===== src/rtl/render_pkg.sv =====
// rtl/render_pkg.sv - shared constants, palette and colour type for the background renderer
`timescale 1ns/1ps
package render_pkg;

  localparam int TILE_PX  = 16;
  localparam int PIPE_LAT = 5;

  localparam logic [11:0] SKY_RGB = 12'h6AF;

  // Entry 0 is never displayed: index 0 is transparent and shows the sky.
  localparam logic [11:0] PALETTE [16] = '{
    12'h000, 12'hFFF, 12'hF00, 12'h0F0,
    12'h00F, 12'hFF0, 12'h0FF, 12'hF0F,
    12'h888, 12'h444, 12'hC60, 12'h6C0,
    12'h06C, 12'hC06, 12'h963, 12'h369
  };

  typedef struct packed {
    logic [3:0] r;
    logic [3:0] g;
    logic [3:0] b;
  } rgb_t;

  function automatic rgb_t palette_lookup(input logic [3:0] idx);
    rgb_t c;
    c = (idx == 4'd0) ? SKY_RGB : PALETTE[idx];
    return c;
  endfunction

endpackage


===== src/rtl/sync_delay.sv =====
// rtl/sync_delay.sv - fixed-depth shift register that keeps sync/blank aligned with pixel data
`timescale 1ns/1ps
module sync_delay #(
  parameter int               WIDTH     = 1,
  parameter int               DEPTH     = 1,
  parameter logic [WIDTH-1:0] RESET_VAL = '0
) (
  input  logic             pixel_clk,
  input  logic             reset_n,
  input  logic [WIDTH-1:0] d,
  output logic [WIDTH-1:0] q
);

  logic [WIDTH-1:0] taps [DEPTH];

  always_ff @(posedge pixel_clk or negedge reset_n) begin
    if (!reset_n) begin
      for (int i = 0; i < DEPTH; i++) taps[i] <= RESET_VAL;
    end else begin
      taps[0] <= d;
      for (int i = 1; i < DEPTH; i++) taps[i] <= taps[i-1];
    end
  end

  assign q = taps[DEPTH-1];

endmodule


===== src/rtl/bg_tile_renderer.sv =====
// rtl/bg_tile_renderer.sv - scrolling tile background: map ROM, pixel ROM, palette, 5-clock pipeline
`timescale 1ns/1ps
module bg_tile_renderer
  import render_pkg::*;
#(
  parameter int MAP_W_TILES = 256,
  parameter int MAP_H_TILES = 30
) (
  input  logic        pixel_clk,
  input  logic        reset_n,
  input  logic        hs_in,
  input  logic        vs_in,
  input  logic        blank_in,
  input  logic [9:0]  drawX,
  input  logic [9:0]  drawY,
  input  logic [11:0] scroll_x,
  input  logic        scroll_valid,
  output logic [12:0] map_addr,
  input  logic [7:0]  map_data,
  output logic [15:0] tile_addr,
  input  logic [3:0]  tile_data,
  output logic [3:0]  red,
  output logic [3:0]  green,
  output logic [3:0]  blue,
  output logic        hs_out,
  output logic        vs_out,
  output logic        blank_out,
  output logic        frame_start
);

  localparam int       PX_BITS  = $clog2(TILE_PX);
  localparam int       COL_BITS = $clog2(MAP_W_TILES);
  localparam int       ROW_BITS = $clog2(MAP_H_TILES);
  localparam logic [7:0] COL_MASK = 8'(MAP_W_TILES - 1);

  logic [11:0] scroll_active;
  logic [11:0] scroll_pending;
  logic        pending;
  logic        vs_d;
  logic        frame_edge;

  // Frame boundary is the falling edge of vsync.
  assign frame_edge = vs_d & ~vs_in;

  always_ff @(posedge pixel_clk or negedge reset_n) begin
    if (!reset_n) begin
      vs_d           <= 1'b1;
      scroll_active  <= '0;
      scroll_pending <= '0;
      pending        <= 1'b0;
      frame_start    <= 1'b0;
    end else begin
      vs_d <= vs_in;
      if (frame_edge) begin
        // A strobe landing on the boundary wins over anything queued.
        if (scroll_valid)
          scroll_active <= scroll_x;
        else if (pending)
          scroll_active <= scroll_pending;
        pending     <= 1'b0;
        frame_start <= 1'b1;
      end else begin
        frame_start <= 1'b0;
        if (scroll_valid) begin
          scroll_pending <= scroll_x;
          pending        <= 1'b1;
        end
      end
    end
  end

  logic [11:0]         world_x;
  logic [7:0]          tile_col;
  logic [ROW_BITS-1:0] tile_row;
  logic [12:0]         map_addr_next;

  assign world_x       = 12'({2'b00, drawX}) + scroll_active;
  assign tile_col      = world_x[11:PX_BITS] & COL_MASK;
  assign tile_row      = drawY[PX_BITS +: ROW_BITS];
  assign map_addr_next = (13'(tile_row) << COL_BITS) | 13'(tile_col);

  logic unused_draw_y;
  assign unused_draw_y = &{1'b0, drawY[9]};

  logic [3:0] px1, py1, px2, py2;
  logic [3:0] blank_pipe;
  rgb_t       rgb_q;

  always_ff @(posedge pixel_clk or negedge reset_n) begin
    if (!reset_n) begin
      map_addr   <= '0;
      tile_addr  <= '0;
      px1        <= '0;
      py1        <= '0;
      px2        <= '0;
      py2        <= '0;
      blank_pipe <= '0;
      rgb_q      <= '0;
    end else begin
      map_addr   <= map_addr_next;
      px1        <= world_x[3:0];
      py1        <= drawY[3:0];
      px2        <= px1;
      py2        <= py1;
      tile_addr  <= {map_data, py2, px2};
      blank_pipe <= {blank_pipe[2:0], blank_in};
      rgb_q      <= blank_pipe[3] ? palette_lookup(tile_data) : '0;
    end
  end

  assign red   = rgb_q.r;
  assign green = rgb_q.g;
  assign blue  = rgb_q.b;

  sync_delay #(
    .WIDTH    (3),
    .DEPTH    (PIPE_LAT),
    .RESET_VAL(3'b110)
  ) u_sync_delay (
    .pixel_clk(pixel_clk),
    .reset_n  (reset_n),
    .d        ({hs_in, vs_in, blank_in}),
    .q        ({hs_out, vs_out, blank_out})
  );

endmodule


===== config.mk =====
export PLATFORM = asap7
export DESIGN_NAME = bg_tile_renderer
export DESIGN_NICKNAME = d
export VERILOG_FILES = /design/src/rtl/render_pkg.sv /design/src/rtl/sync_delay.sv /design/src/rtl/bg_tile_renderer.sv
export SDC_FILE = /design/constraint.sdc
export NUM_CORES = 1
export LEC_CHECK = 0
export BUFFER_PORTS_ARGS = -buffer_cell BUFx2_ASAP7_75t_R
export CORE_MARGIN = 2
export CORE_UTILIZATION = 60
export CORNER = WC
export DETAILED_ROUTE_END_ITERATION = 12
export PLACE_DENSITY_LB_ADDON = 0.25
export RECOVER_POWER = 100
export SYNTH_ARGS = -nofsm -noshare
export SYNTH_HDL_FRONTEND = slang
export SYNTH_HIERARCHICAL = 1
export SYNTH_MINIMUM_KEEP_SIZE = 0
export SYNTH_SLANG_ARGS = --single-unit

===== constraint.sdc =====
# times in ps, capacitances in fF
create_clock -name pixel_clk -period 1190 [get_ports pixel_clk]
set_clock_uncertainty 10 [all_clocks]
set_input_delay 357 -clock pixel_clk [delete_from_list [all_inputs] [get_ports pixel_clk]]
set_output_delay 357 -clock pixel_clk [all_outputs]
set_load 5 [all_outputs]

; After elaboration in Yosys (flattened, before gate mapping)
; Memories as Yosys holds them, arrays and structs flattened.
; Index checks and enable logic that the tools add are counted.
[totals]
ff_bits = 103
rom_bits = 192
in_bits = 50
out_inout_bits = 45
word_cells = 42
n_memories = 1
[op_classes]
addsub = 1
magnitude_cmp = 1
n_mux = 9
bitwise = 5
n_reduce_logical = 5
[memory_table]
columns = name, depth, word_bits, read_ports, rd_ports_with_merged_regs, write_ports, line_no
row1 = (no name shown), 16, 12, 1, 0, 0, render_pkg.sv:26  ; c = (idx == 4'd0) ? SKY_RGB : PALETTE[idx];
[op_table]
columns = operator, n
row1 = $mux W12, 6
row2 = $or A13 B8 Y13, 1
row3 = $add A10 B12 Y12, 1
row4 = $ge A5 B5 Y1 const B, 1
row5 = $not A4 Y5, 1
row6 = $logic_not A4 Y1, 1
row7 = $reduce_and A2 Y1, 2
row8 = $reduce_bool A2 Y1, 2
row9 = $mux W1, 3
row10 = $not A1 Y1, 2
row11 = $and A1 B1 Y1, 1

; Logic depth before layout (Yosys ltp)
; Gate-level depths: netlist of run 1.
[depth]
ltp_word = 6
ltp_mapped = 9
ltp_nobuf = 9

; Hierarchy
; Netlist of run 1, hierarchy kept.
[modules_own_cells]
columns = module, instances, cells_per_inst, area_per_inst_um2, seq_area_each_um2
row1 = bg_tile_renderer, 1, 355, 56.877, 33.359
row2 = sync_delay, 1, 34, 7.042, 5.686

; Worst setup path after synthesis of run 1
; OpenSTA, ideal clock, no wires.
[synth_path]
path_kind = input to register
from = input drawX[0]
to = register map_addr[4]
setup_ps = 34.2
arrival_time_ps = 692.3
required_ps = 1145.8
path_slack_ps = 453.5
stages = 8
n_path_buf = 0
path_cell_list = AND2x2 -> FAx1 -> INVx1 -> MAJx2 -> MAJx2 -> OA211x2 -> AO221x1 -> XOR2x2
[synth_via]
elab_chain_cells = 2
[synth_rtl]
columns = item, line_no
row1 = from (decl), bg_tile_renderer.sv:14  ; input logic [9:0] drawX,
row2 = $add A10 B12 Y12, bg_tile_renderer.sv:77  ; assign world_x = 12'({2'b00, drawX}) + scroll_active;
row3 = $or A13 B8 Y13, bg_tile_renderer.sv:80  ; assign map_addr_next = (13'(tile_row) << COL_BITS) | 13'(tile_col);
row4 = net map_addr_next[4], bg_tile_renderer.sv:75  ; logic [12:0] map_addr_next;
row5 = to (signal assigned), bg_tile_renderer.sv:100  ; map_addr <= map_addr_next;
row6 = to (decl), bg_tile_renderer.sv:18  ; output logic [12:0] map_addr,
; The timed path passes the listed nets, and every way through them passes these cells.
; A chain may end at the register's enable or synchronous reset.

==> run metrics, run 1 <==
status finished, violations left; violated checks slew limit; drt first pass iters 4; Clock transition at path regs 67 ps; Initial Utilization 0.624; H-tree depth 3; critical path's largest stage delay 236 ps; CTS Hold Bufs 0; Synth top area share 0.611; Vias per Instance 5.74; worst-path cell chain BUFx2 -> BUFx2; PnR Total Power ~0.18 mW; crit path buf inv count 2; Synth cell types 33; GRT M3 Usage 0.112; dpl cell area 76.1 sq um; unrepaired setup endpoints after global routing false; total setup buffers inserted after CTS 0; fin crit share 0.598; layout cell share with drive strength beyond 1 0.343; die height 14.3 microns; DRC Markers 0; antenna cell count 0; setup TNS 0 ps; Startpoint Class input port; final setup fails 0; DPL Wire Length 808 microns; post-layout min period 712 ps; Antenna Nets Post-Route 0; DR vias 3,761; worst-skew pair later-pin latency 104 ps; Setup WS post-layout 478 ps; Die X 14.3 microns; asr flop ratio synth 1.00; Sink Count 103; FF+latch count, synth 103; dpl ws 406 ps; Static Leak 617 nW; IO Port Bufs 93; core area 102 sq um; Peak supply drop 1.51 mV; DIE AREA 205 sq um; first-pass GRT wire length 1700 microns; top_reg_cell synth DFFASRHQNx1; gr busiest metal M2; sequential area share after synthesis 0.611; Overall Global Routing Usage 0.0623; io pins between 90 and 100; Clock Path Buffers 2; most frequent cell after synthesis DFFASRHQNx1; most frequent CP cell BUFx2; PD cells 2380 nW/um^2; Routed WL per cell 1.56 microns; Starting DRT DRC Count 128; worst-path fanout max 60; Area contributors post-synth DFFASRHQNx1 61%, INVx1 5.7%, XNOR2x2 3.8%; Worst Max-Slew Pin Slew 417 ps; relative slew slack -0.303; largest net degree at the start of global routing 61; GPL Wtd Cong 0.584; leading area contributor after synthesis DFFASRHQNx1; post-route cell area 77.6 sq um; Fmax 1.40 GHz; Row Count 37; Clk Tree Root Cell BUFx2; Remaining Overflow, GRT 0; area grow syn2layout 21.4%; vias in the first global route approximately 3,500; WL final about 1000 microns; M2 usage 0.144; Hold WC Path Type register to register; Post-synth top cells 103 x DFFASRHQNx1, 83 x INVx1, 26 x AO21x1, 20 x OA211x2, 18 x BUFx2; post-CTS sizing 0; Max Slew Vio Count 61; final-report hold violation count 0; critical path type input port to asynchronous set/reset pin; Avg Cell Area, Syn 0.164 sq um; Ys Warns 33; # nets final 628; cell class contributing the biggest share of worst-path delay buffers and inverters; maxcap violations 0; CTS Buf Count 9; Slowest-stage cell, CP BUFx2; Netlist Area Pre-Place 63.9 sq um; Critical Path AT around 750 ps; Syn Inst Count a little under 400; CP Capture Type asynchronous set/reset pin; M4 usage 0.0235; Crit path required time between 1000 and 1500 ps; CTS tree done
[through the flow]
stage | util | instances | hold WS (ps)
after global routing | 0.757 | 655 | 46.6
after global placement | 0.743 | 640 | 57.3
after floorplan | - | 490 | 57.2
after CTS | 0.758 | 655 | 46.1
after detailed placement | 0.743 | 640 | 58.0
final | 0.757 | 655 | 45.1
[cell families after synthesis]
logic type	synth area share
buffers and inverters	0.0967
DFF	0.611
AOI/OAI and AO/OA	0.146
and+or+nand+nor	0.0732
xor gates and xnor gates	0.0604
adders and majority gates	0.0114
other	0.00137
[flip-flops by register name, summed over array words and instances, names as in the netlist]
name               flops
blank_pipe             4
px1                    4
u_sync_delay/taps     12
py2                    4
u_sync_delay/q         3
green                  4
blue                   4
tile_addr             16
map_addr              13
frame_start            1
scroll_active         12
scroll_pending        12
vs_d                   1
py1                    4
px2                    4
red                    4
pending                1
[cell type report]
class	count	area [sq um]
fill	507	24.9
multi-input combinational	166	18.6
clock inverter	1	0.117
inverter	100	4.87
tap	74	2.16
timing repair buffer	94	6.85
sequential	103	39.0
tie	103	4.51
clock buffer	14	1.46
[metal layers]
metal  vias up  wire length (microns)
M5           0                     57
M2        1989                    395
M1        1460                      -
M4          61                     99
M6           0                      0
M3         251                    471
M7           -                      0
[power breakdown]
| part | internal [mW] | switching, mW | total [mW] |
|---|---|---|---|
| clock | 0.0165 | 0.0239 | 0.0404 |
| combinational | 0.0242 | 0.0309 | 0.0554 |
| sequential | 0.0827 | 0.00573 | 0.0886 |
| total | 0.123 | 0.0605 | 0.184 |
[cells in the final DEF (no fill, tap or decap), drive strengths merged, types with 2 or more instances in the layout]
cell type  count
AO21          27
NOR2          12
INV          101
AND2          10
OR4            2
AO22           5
AO221          3
BUF          108
OA21           7
XNOR2         16
AND3           4
XOR2           8
OR3            3
DFFASRHQN    103
OA211         20
OR2            5
AO32           2
NAND2         16
TIEHI        103
AOI21         16
MAJ            4
[path summary, 6_finish.rpt]
kind | from | end | slack (ps) | depth (start not counted)
worst min register to register | px2[2] | tile_addr[2] | 45 | 1
worst max register to register | scroll_active[0] | map_addr[4] | 657 | 9
max in group pixel_clk | drawX[0] | map_addr[4] | 510 | 9
worst max-delay path | reset_n | vs_d | 478 | 2
min in group asynchronous | reset_n | map_addr[11] | 290 | 1
worst min-delay path | px2[2] | tile_addr[2] | 45 | 1
(Power assumes the default switching activity.)
==> run 2, diff against run 1 <==
- CORE_UTILIZATION: 60 -> 51
- clock period: 1190 -> 646 ps (I/O delays scaled with it)
==> run 2 against run 1 <==
The flow still finishes with violations (slew limit). Non-clock buffer count rose by 2. Sequential share of layout area shrank 0.44 points. Flip-flop and latch count unchanged. Sequential power is 84% higher. Critical path type is now register to register. Largest cell class unchanged. Highest routed layer unchanged.
==> run metrics, run 2 (synthesized netlist as in run 1, its figures left out) <==
unrepaired setup endpoints after global routing false; vias in the first global route 3,566; Comb power frac 0.294; Biggest register tile_addr; Hold WC Path Type register to register; DRC Markers 0; violated checks slew limit; Antenna Nets Post-Route 0; largest net degree at the start of global routing between 60 and 70; CTS Buf Count 9; IO Port Bufs 93; Max Slew Vio Count 67; most frequent cells in the layout 103 x DFFASRHQNx1, 103 x TIEHIx1, 96 x BUFx2; max reg flops 16; setup TNS 0 ps; worst-path fanout max 3; worst hold slack 49.0 ps; die height 15.2 microns; Static Leak between 600 and 700 nW; Clk Tree Root Cell BUFx4; WL final approximately 1000 microns; Clock Path Buffers 2; internal power about 0.23 mW; area grow syn2layout 22.5%; fin cells between 600 and 700; Overall Global Routing Usage 0.0558; CP Capture Type register; status finished, violations left; Die X roughly 15 microns; critical path type register to register; relative slew slack -0.439; Vias per Instance 5.70; maxcap violations 0; DIE AREA 231 sq um; post-route cell area 78.3 sq um; H-tree depth 3; FILL cells around 620; cell count after placement approximately 650; Largest regs tile_addr x16, map_addr x13; Routed WL per cell between 1.5 and 2 microns; Fmax 1.92 GHz; final-report hold violation count 0; DPL Wire Length roughly 820 microns; DR vias 3,788; io pins 95; Critical Path AT 578 ps; Net Sw Frac 0.340; Row Count 40; fin util 0.652; layout cell share with drive strength beyond 1 0.344; core area approximately 120 sq um; Sequential Power Share 0.473; first-pass GRT wire length 1690 microns; dpl ws 27.8 ps; final setup fails 0; CTS Hold Bufs 0; Clock transition at path regs roughly 46 ps; Remaining Overflow, GRT 0; dpl cell area 76.4 sq um; post-layout min period 521 ps; Psw 0.117 mW; total setup buffers inserted after CTS 0; Setup WS post-layout 125 ps; antenna cell count 0; worst-skew pair later-pin latency 97 ps; PD cells approximately 4400 nW/um^2; # nets final 630; Multi-input gate area about 19 sq um; GPL Wtd Cong 0.573; Register Area 39.0 sq um; post-CTS sizing 0; PnR Total Power 0.345 mW; fin crit share 0.807; drt first pass iters 3; CTS tree done; Worst Max-Slew Pin Slew 461 ps; Startpoint Class register; Clock Power Share 0.233; Initial Utilization 0.532; Peak supply drop 3.37 mV; Starting DRT DRC Count 158; Sink Count about 100; Crit path required time 703 ps
==> run 2: layout make-up <==
| class | instances | area share |
|---|---|---|
| sequential | 103 | 0.499 |
| multi-input combinational | 166 | 0.237 |
| timing repair buffer | 96 | 0.0894 |
| inverter | 100 | 0.0620 |
| tie | 103 | 0.0576 |
| tap | 80 | 0.0298 |
| clock buffer | 10 | 0.0143 |
| clock inverter | 6 | 0.0106 |
==> run 2: path summary, 6_finish.rpt <==
| path | startpoint | endpoint | slack (ps) | cells past startpoint |
|---|---|---|---|---|
| min in group asynchronous | reset_n | scroll_pending[2] | 187 | 1 |
| max in group asynchronous | reset_n | py1[2] | 196 | 2 |
| worst min register to register | px2[1] | tile_addr[1] | 49 | 1 |
| worst min-delay path | px2[1] | tile_addr[1] | 49 | 1 |
| worst max-delay path | scroll_active[0] | map_addr[4] | 125 | 9 |
| worst max register to register | scroll_active[0] | map_addr[4] | 125 | 9 |
==> run 2: power groups by stage <==
stage / combinational (mW) / sequential, mW / clock, mW
final: 0.101 / 0.163 / 0.0803
after global routing: 0.107 / 0.165 / 0.0869
after CTS: 0.103 / 0.163 / 0.0826
after detailed placement: 0.102 / 0.167 / 0
after global placement: 0.101 / 0.167 / 0
after floorplan: 0.0780 / 0.166 / 0
==> run 2: worst max-delay path, stage by stage (launching register included) <==
cell and delay [ps]:
DFFASRHQNx1 99, INVx1 27, AND2x2 38, FAx1 42, INVx1 26, MAJx2 48, MAJx2 46, OA211x2 56
AO221x1 49, XOR2x2 51
==> run 2: routing by layer <==
layer | wire (microns) | GRT usage | vias up
M1 | - | - | 1465
M2 | 386 | 0.122 | 2043
M3 | 465 | 0.103 | 214
M4 | 103 | 0.0239 | 66
M5 | 72 | 0.0277 | 0
M6 | 0 | 0 | 0
M7 | 0 | 0 | -
